[src/rtl/chip1_pkg.sv]
// Shared definitions for the chip1 dot-product sequencer: state encoding and
// the operand/accumulator widths of the 8x8+16 MAC it drives.
package chip1_pkg;

    localparam int unsigned OP_W  = 8;
    localparam int unsigned ACC_W = 16;

    typedef enum logic [1:0] {
        ST_IDLE = 2'd0,
        ST_RUN  = 2'd1,
        ST_HOLD = 2'd2
    } state_e;

endpackage : chip1_pkg

[src/rtl/chip1_dot_sequencer.sv]
// Dot-product sequencer for an external y = a*b + c MAC.
// Accepts a job (len, bias), streams len operand pairs over in_valid/in_ready,
// accumulates through the MAC (acc feeds mac_c, mac_y writes back to acc) and
// presents the 16-bit sum plus a sticky wrap flag over res_valid/res_ready.
// Ports:
//   clk, reset             clock, async active-low reset
//   start, len, bias       job request (sampled in IDLE only)
//   abort                  synchronous cancel, beats start/accept/handshake
//   busy                   high outside IDLE
//   in_valid/in_ready      operand handshake, in_a/in_b operands
//   mac_a/mac_b/mac_c      MAC inputs, mac_y MAC result (combinational)
//   res_valid/res_ready    result handshake, res_data/res_ovf result
module chip1_dot_sequencer
    import chip1_pkg::*;
#(
    parameter int unsigned LEN_W = 8,
    parameter int unsigned MAC_W = ACC_W
) (
    input  logic             clk,
    input  logic             reset,
    input  logic             start,
    input  logic [LEN_W-1:0] len,
    input  logic [MAC_W-1:0] bias,
    input  logic             abort,
    output logic             busy,
    input  logic             in_valid,
    output logic             in_ready,
    input  logic [OP_W-1:0]  in_a,
    input  logic [OP_W-1:0]  in_b,
    output logic [OP_W-1:0]  mac_a,
    output logic [OP_W-1:0]  mac_b,
    output logic [MAC_W-1:0] mac_c,
    input  logic [MAC_W-1:0] mac_y,
    output logic             res_valid,
    input  logic             res_ready,
    output logic [MAC_W-1:0] res_data,
    output logic             res_ovf
);

    state_e             state_q, state_d;
    logic [MAC_W-1:0]   acc_q,   acc_d;
    logic [LEN_W-1:0]   cnt_q,   cnt_d;
    logic               ovf_q,   ovf_d;

    // State register
    always_ff @(posedge clk or negedge reset) begin
        if (!reset) begin
            state_q <= ST_IDLE;
            acc_q   <= '0;
            cnt_q   <= '0;
            ovf_q   <= 1'b0;
        end else begin
            state_q <= state_d;
            acc_q   <= acc_d;
            cnt_q   <= cnt_d;
            ovf_q   <= ovf_d;
        end
    end

    // Next-state and handshake/MAC-operand decode
    always_comb begin
        state_d   = state_q;
        acc_d     = acc_q;
        cnt_d     = cnt_q;
        ovf_d     = ovf_q;
        busy      = 1'b0;
        in_ready  = 1'b0;
        res_valid = 1'b0;
        mac_a     = '0;
        mac_b     = '0;

        unique case (state_q)
            ST_IDLE: begin
                if (start && !abort) begin
                    acc_d = bias;
                    ovf_d = 1'b0;
                    if (len != '0) begin
                        cnt_d   = len;
                        state_d = ST_RUN;
                    end else begin
                        state_d = ST_HOLD;
                    end
                end
            end
            ST_RUN: begin
                busy     = 1'b1;
                in_ready = 1'b1;
                mac_a    = in_a;
                mac_b    = in_b;
                if (abort) begin
                    state_d = ST_IDLE;
                    acc_d   = '0;
                    cnt_d   = '0;
                    ovf_d   = 1'b0;
                end else if (in_valid) begin
                    acc_d = mac_y;
                    // A product never exceeds 2**16, so a smaller sum means one wrap
                    ovf_d = ovf_q | (mac_y < acc_q);
                    cnt_d = cnt_q - LEN_W'(1);
                    if (cnt_q == LEN_W'(1)) begin
                        state_d = ST_HOLD;
                    end
                end
            end
            ST_HOLD: begin
                busy      = 1'b1;
                res_valid = 1'b1;
                if (abort) begin
                    state_d = ST_IDLE;
                    acc_d   = '0;
                    cnt_d   = '0;
                    ovf_d   = 1'b0;
                end else if (res_ready) begin
                    state_d = ST_IDLE;
                end
            end
            default: begin
                state_d = ST_IDLE;
            end
        endcase
    end

    // Accumulator drives both the MAC addend and the result bus
    assign mac_c    = acc_q;
    assign res_data = acc_q;
    assign res_ovf  = ovf_q;

endmodule : chip1_dot_sequencer

[config.mk]
export PLATFORM = ihp-sg13g2
export DESIGN_NAME = chip1_dot_sequencer
export DESIGN_NICKNAME = d
export VERILOG_FILES = /design/src/rtl/chip1_pkg.sv /design/src/rtl/chip1_dot_sequencer.sv
export SDC_FILE = /design/constraint.sdc
export NUM_CORES = 1
export LEC_CHECK = 0
export BUFFER_PORTS_ARGS = -buffer_cell sg13g2_buf_2
export CORE_UTILIZATION = 42
export DETAILED_ROUTE_END_ITERATION = 10
export GPL_TIMING_DRIVEN = 0
export PLACE_DENSITY_LB_ADDON = 0.05
export SYNTH_ARGS = -nofsm -noshare
export SYNTH_HDL_FRONTEND = slang
export SYNTH_SLANG_ARGS = --single-unit
[constraint.sdc]
create_clock -name clk -period 1.02 [get_ports clk]
set_input_delay 0.255 -clock clk [delete_from_list [all_inputs] [get_ports clk]]
set_output_delay 0.255 -clock clk [all_outputs]
set_load 0.1 [all_outputs]
# Word level (Yosys, flattened, before mapping)

Index checks and enable logic that the tools add are counted.

$add $sub $neg: 1
Order comparisons: 1
Equal/unequal tests: 9
Muxes and demuxes: 29
Bitwise gates (word level): 1
Reductions and logical operators: 9

Operator list:

| cell                  | number |
|---|---|
| $mux W16              | 4 |
| $mux W8               | 7 |
| $pmux W16 S3          | 1 |
| $pmux W8 S3           | 1 |
| $lt A16 B16 Y1        | 1 |
| $mux W2               | 7 |
| $ne A3 B3 Y1 const B  | 3 |
| $eq A8 B1 Y1 const B  | 1 |
| $reduce_and A4 Y1     | 2 |
| $reduce_bool A8 Y1    | 1 |
| $sub A8 B1 Y8 const B | 1 |
| $mux W1               | 7 |
| $ne A2 B2 Y1 const B  | 3 |
| $pmux W2 S3           | 1 |
| $reduce_and A5 Y1     | 1 |
| $pmux W1 S3           | 1 |
| $reduce_bool A3 Y1    | 1 |
| $eq A2 B1 Y1 const B  | 1 |
| $eq A2 B2 Y1 const B  | 1 |
| $logic_not A2 Y1      | 1 |
| $reduce_or A2 Y1      | 1 |
| $logic_and A1 B1 Y1   | 1 |
| $logic_not A1 Y1      | 1 |
| $or A1 B1 Y1          | 1 |

Register bits after elaboration: 27
Input bits: 62
Output and inout port bits: 52
Word-level logic and storage cells: 54

# Longest topological paths before layout

Gate-level depths: netlist of run 1.

Word-level depth: 5
Gate-level depth with buffers: 7
Depth with buffers taken out: 6

# Least setup slack after synthesis of run 1

Ideal clock, no wire load.

Path kind: flip-flop to output port
From: register state_q[0]
To: output mac_a[4]
Arrival: 1.389 ns
Required time: 0.765 ns
Path slack: -0.624 ns
Cell stages (with the launch flop): 5
Path buffers: 2
Cell sequence: dfrbpq_1 > nor2b_2 > buf_2 > buf_1 > and2_1

Longest elaborated chain between the ends: 2

Ends and longest elaborated chain:

| element                | RTL line                  | text |
|---|---|---|
| from (decl)            | chip1_dot_sequencer.sv:40 | `state_e state_q, state_d;` |
| from (signal assigned) | chip1_dot_sequencer.sv:53 | `state_q <= state_d;` |
| $eq A2 B1 Y1           | chip1_dot_sequencer.sv:72 | `unique case (state_q)` |
| $mux W8                | chip1_dot_sequencer.sv:72 |  |
| to (decl)              | chip1_dot_sequencer.sv:30 | `output logic [OP_W-1:0] mac_a,` |

No other way between the ends.

# Worst setup path after layout of run 1

From: register state_q[0]
To: output in_ready

Longest elaborated chain between the ends: 2

Ends and longest elaborated chain:

| element      | RTL line                  | text |
|---|---|---|
| $eq A2 B1 Y1 | chip1_dot_sequencer.sv:72 |  |
| $mux W1      | chip1_dot_sequencer.sv:72 |  |
| to (decl)    | chip1_dot_sequencer.sv:27 | `output logic in_ready,` |

No other way between the ends.

==> impl_metrics.yaml, run 1 <==
timing:
  clock-skew-final_ps: 11.7
  tightest_slew_ps: 261
  hold_viol: 0
  finalCriticalPeriod_ps: 1330
  fin_ws_ps: -313
  relSlewSlack_pct: 89.6
  final-setup-viol-count: 46
  rsz0062_at_grt: "true"
  drv_fanout: 0
  clock.fmax_ghz: 0.750
  slew_violations: 0
  min_period_over_period_pct: 131
worst_setup_path:
  rr_startpoint: "state_q[0]$_DFFE_PN0P_"
  reg2reg_depth: 10
  cp_data_arrival_time_ps: 1080
  critPathMaxFanout: 6
  rr_endpoint: "cnt_q[3]$_DFFE_PN0P_"
  worstSetupStartpointType: "flip-flop"
  critPathRequiredTime_ps: 760
  worst-r2r-setup-slack_ps: -280
  end_kind: "output port"
  worstSetupPathType: "flip-flop to output port"
global_route:
  antenna_found_initial: 0
  grt_pass1_wl_um: 15900
  grt_max_degree: 9
  grtUsageTotal_pct: 9.24
  grt_pass1_vias: 2375
  overflow: 0
placed_design:
  place.gp.congestion: 0.574
  port_buffers: 113
  place_ws_ps: -487
  dp_hpwl_um: 7840
final_layout:
  layout-drive-gt1-share_pct: 52.3
  area_delta_synth_final_pct: 78.9
  layout.nets: 478
  n_antenna_cell: 0
  nFillCells: 309
clocking:
  clkLatencyLatePin_ps: 200
  cts_sinks: 27
  clockBufferDepth: 2
  cts-root-buf: "buf_4"
  h-tree-depth: 2
  cts_tree: "built"
  hold_buffers: 0
  cts-buffers-inserted: 5
  clk_pin_slew_worst_paths_ps: 60
logic_synthesis:
  yosys.area.top_type: "dfrbpq_1"
  syn_area_sq_um: 3340
  synth_cell_type_count: 28
  yosysMostFrequentCell: "nor2_1"
  ys_seq_elements: 27
  syn_avg_cell_area_sq_um: 13.4
  synth_top_cells_by_count: "30 x nor2_1, 27 x dfrbpq_1, 25 x a21oi_1"
  yosysSeqAreaShare_pct: 39.6
  syn_inst: 249
  synthTopCellsByArea: "dfrbpq_1 40%, a22oi_1 7.5%, a21oi_1 6.8%"
  synth_nets: 311
  synth_top_area_share_pct: 39.6
  synth_ff_type: "dfrbpq_1"
  yosysWarnings: 1
outcome:
  status: "finished, violations left"
  violations: "setup timing"
power_and_ir_drop:
  p_per_area_nw_per_um2: 1880
  power_leakage_nw: 186
  peakVddDrop_uv: 31600
  power_w: 0.0112
floorplanning:
  coreArea_sq_um: 7720
  die_area_sq_um: 15400
  num_rows: 23
  tap-cell-count: 0
  die_h_um: 124
  die_w_um: 124
  start_util_pct: 43.3
  ios: 114
run:
  cap_viol_max_count: 0
route:
  via_count: 2400
  drtPass1Iterations: 4
  wl_metal2_um: 6360
  wirelength_um: 11600
  drc: 0
  via_per_inst: 5.76
  routed-wl-metal3_um: 4620
  metal4WireLength_um: 666
  ant_nets: 0
  routedWlPerCell_um: 27.9
  drt_iter0_drc: 137
worst_hold_path:
  hold-path-endpoint: "mac_c[4]$_DFFE_PN0P_"
  hold_start: "mac_y[4]"
  hp-class: "input pin to flip-flop"
  whs_path_depth: 3
stage by stage:
step,setup TNS (ps),hold WS [ps],std cells,utilization (%),instance area (sq um)
6_report,-10760,268,417,77.4,5970
3_5_place_dp,-12850,294,376,59.8,4620
5_1_grt,-13370,261,417,77.4,5970
4_1_cts,-6480,264,408,72.5,5590
3_3_place_gp,-5050,283,362,58.5,4510
2_1_floorplan,-8390,270,249,-,3490
repair_timing:
action / CTS / global route
setup endpoints to repair: 46 / 47
gates resized for setup: 89 / 35
pin swaps: 17 / 22
setup buffers: 24 / 12
sequential cells by signal (all words and copies together) (netlist names):
name     flops
state_q      2
cnt_q        8
res_ovf      1
mac_c       16
worst max-delay path: stages, from the launching register on:
cell      delay (ps)
dfrbpq_2         200
nor2b_2          140
buf_8            100
buf_16            70
buf_16            60
buf_1            120
buf_16           100
buf_16            80
how the worst max path moves through the flow:
stage / startpoint / end / slack, ps / depth (start not counted)
finish: state_q[0]$_DFFE_PN0P_ / in_ready / -310 / 7
global route: state_q[0]$_DFFE_PN0P_ / in_ready / -360 / 7
floorplan: state_q[1]$_DFFE_PN0P_ / cnt_q[0]$_DFFE_PN0P_ / -360 / 7
detailed placement: state_q[0]$_DFFE_PN0P_ / mac_a[6] / -490 / 7
CTS: state_q[0]$_DFFE_PN0P_ / mac_a[6] / -260 / 7
global placement: state_q[0]$_DFFE_PN0P_ / busy / -240 / 6
final cells by class:
class	count	area [sq um]	area share [%]
buffer	25	336	5.62
clock buffer	7	87.1	1.46
clock inverter	1	5.44	0.0911
inverter	13	83.5	1.40
multi-input combinational	183	1800	30.2
sequential	27	1360	22.7
timing repair buffer	161	2300	38.5
report_power, final:
part | internal, W | switching [W] | total (W)
sequential | 0.00224 | 0.000362 | 0.00260
clock | 0.000207 | 0.000246 | 0.000453
combinational | 0.00324 | 0.00493 | 0.00816
total | 0.00568 | 0.00553 | 0.0112
logic make-up (layout without fill, tap and decap cells):
group           count (synthesis)  in the layout  synth area share [%]
compound gates                 78             78                  23.3
xor+xnor                        2              2                 0.869
buf+inv                        39            207                  8.48
simple gates                  103            103                  27.7
flops                          27             27                  39.6
layout by cell type (no fill, tap or decap), drive strengths merged:
cell type | netlist | final
nand3b | 2 | 2
nor4 | 4 | 4
a221oi | 3 | 3
xnor2 | 2 | 2
or2 | 3 | 3
a22oi | 23 | 23
nor2 | 31 | 31
nor2b | 8 | 8
nand2b | 16 | 16
nand2 | 8 | 8
nand4 | 4 | 4
nand3 | 2 | 2
nor3 | 5 | 5
dfrbpq | 27 | 27
inv | 13 | 14
and4 | 1 | 1
a21o | 4 | 4
buf | 26 | 193
and2 | 19 | 19
o21ai | 23 | 23
a21oi | 25 | 25
metal layers:
layer	part of all wire [%]	track usage [%]
Metal4	5.7	0.122
Metal5	0	0
Metal3	40	14.1
Metal2	55	24.0
Power figures use the tool's default switching activity.
==> inputs of run 2 (changes only) <==
- ABC_CLOCK_PERIOD_IN_PS: unset -> 1500
- CORE_UTILIZATION: 42 -> 47
- TNS_END_PERCENT: unset -> 100
- clock period: 1.02 -> 1.5 ns (I/O delays scaled with it)
==> run 2 against run 1 <==
Effect of this change:
- the flow now finishes without violations
- routed wire length shrank 19%
- clock skew shrank 7.6 ps
- die area shrank 7.7%
==> impl_metrics.yaml, run 2 (synthesis gave the netlist of run 1 again) <==
outcome:
  status: "finished, final reports clean"
timing:
  tightest_slew_ps: 244
  fin_ws_ps: 50.5
  final-setup-viol-count: 0
  hold_viol: 0
  whs_ps: 311
  clock.fmax_ghz: 0.690
  finalCriticalPeriod_ps: 1450
  fin_setup_tns_ps: 0
  drv_fanout: 0
  clock-skew-final_ps: 4.06
  relSlewSlack_pct: 90.3
  slew_violations: 0
  min_period_over_period_pct: 96.6
worst_setup_path:
  slowest_delay_ps: 200
  worstSetupPathType: "flip-flop to output port"
  critPathRequiredTime_ps: 1120
  worst-r2r-setup-slack_ps: 170
  crit_top_cell: "buf_8"
  rr_startpoint: "state_q[0]$_DFFE_PN0P_"
  slowest_stage: "dfrbpq_2"
  reg2reg_depth: 9
  critPathMaxFanout: 8
  cp_data_arrival_time_ps: 1070
  end_kind: "output port"
  cp_cell_sequence: "nor2b_2, buf_8, buf_8, buf_2, buf_8, and2_2, buf_16"
  rr_endpoint: "mac_c[8]$_DFFE_PN0P_"
  worstSetupStartpointType: "flip-flop"
worst_hold_path:
  hold_start: "cnt_q[7]$_DFFE_PN0P_"
  hold-path-endpoint: "cnt_q[7]$_DFFE_PN0P_"
  hp-class: "flip-flop to flip-flop"
  whs_path_depth: 2
clocking:
  clk_pin_slew_worst_paths_ps: 50
  cts_sinks: 27
  cts_tree: "built"
  cts-buffers-inserted: 5
  hold_buffers: 0
  clkLatencyLatePin_ps: 190
  h-tree-depth: 2
  clockBufferDepth: 2
  cts-root-buf: "buf_4"
route:
  via_per_inst: 5.44
  wl_metal2_um: 5250
  wirelength_um: 9460
  ant_nets: 0
  via_count: 2109
  metal4WireLength_um: 311
  routedWlPerCell_um: 24.4
  routed-wl-metal3_um: 3900
  drt_iter0_drc: 119
  drc: 0
  drtPass1Iterations: 4
  highest_layer: "Metal4"
placed_design:
  place.gp.congestion: 0.541
  dp_hpwl_um: 7820
  place_inst: 377
  place_ws_ps: -229
  port_buffers: 113
floorplanning:
  ios: 114
  start_util_pct: 50.1
  die_w_um: 119
  tap-cell-count: 0
  die_h_um: 119
  num_rows: 21
  coreArea_sq_um: 6670
  die_area_sq_um: 14200
final_layout:
  multi_input_comb_area_sq_um: 1750
  nFillCells: 332
  layout.nets: 451
  layout_commonest_cell: "buf_2"
  area_delta_synth_final_pct: 45.2
  n_antenna_cell: 0
  layout-drive-gt1-share_pct: 37.9
  mostFrequentLayoutCells: "108 x buf_2, 36 x buf_1, 30 x nor2_1, 25 x a21oi_1, 25 x dfrbpq_1"
  fin_cells: 388
  largest_register_ffs: 16
  seqCellArea_sq_um: 1330
power_and_ir_drop:
  peakVddDrop_uv: 7260
  p_per_area_nw_per_um2: 1290
  power_leakage_nw: 150
  power_w: 0.00625
run:
  cap_viol_max_count: 0
global_route:
  grt_pass1_vias: 2253
  grtUsageTotal_pct: 9.09
  grt_max_degree: 9
  overflow: 0
  grt_pass1_wl_um: 14500
  antenna_found_initial: 0
-- run 2: changes by cell type in the layout (fill, tap and decap cells not counted), moves of 4 or more --
cell and change:
buf_16 -16, nor2_1 +4, dfrbpq_2 -18, buf_1 +8
dfrbpq_1 +18, buf_8 -12, nor2_2 -4, and2_1 +7
and2_2 -7, buf_2 -9
-- run 2: final cells by class --
cell class,instances,area share [%]
plain buffers,26,4.71
clock buffers,5,1.50
clock inverters,1,0.112
inverters,13,1.57
multi-input cells,183,36.1
flip-flops and latches,27,27.3
repair buffers,133,28.7
-- run 2: what timing repair did --
item	in CTS	in global routing
hold endpoints to repair	0	0
pin swaps	2	2
setup buffers	3	2
gates resized for setup	25	8
endpoints found under the setup margin	17	13
gates cloned	0	0
-- run 2: stage by stage --
stage	cell area [sq um]	utilization [%]
floorplan	3360	-
global placement	4390	65.8
detailed placement	4500	67.5
CTS	4760	71.5
global route	4850	72.8
finish	4850	72.8
-- run 2: routing by layer --
metal / up-vias / global-route usage, %
Metal1: 1153 / -
Metal3: 51 / 13.9
Metal2: 905 / 23.3
Metal4: 0 / 0.333
Metal5: - / 0
-- run 2: where the power goes --
| part | switching, W | internal [W] | total (W) |
|---|---|---|---|
| registers | 0.000222 | 0.00148 | 0.00170 |
| logic | 0.00307 | 0.00122 | 0.00428 |
| clock network | 0.000148 | 0.000125 | 0.000274 |
| total | 0.00344 | 0.00282 | 0.00625 |
-- run 2: worst max-delay path by stage --
stage | cells past startpoint | slack, ps | start | endpoint
after detailed placement | 8 | -230 | state_q[0]$_DFFE_PN0P_ | busy
after global placement | 6 | 40 | state_q[0]$_DFFE_PN0P_ | busy
after floorplan | 4 | 40 | state_q[0]$_DFFE_PN0P_ | mac_a[4]
final | 7 | 50 | state_q[0]$_DFFE_PN0P_ | mac_b[3]
after CTS | 8 | 20 | state_q[0]$_DFFE_PN0P_ | busy
after global routing | 7 | -7 | state_q[0]$_DFFE_PN0P_ | mac_b[3]
-- run 2: critical path: cells and delay by family (launching register included) --
family                 cells  cell delay (ps)
buffers and inverters      5              430
DFF                        1              200
and+or+nand+nor            2              250
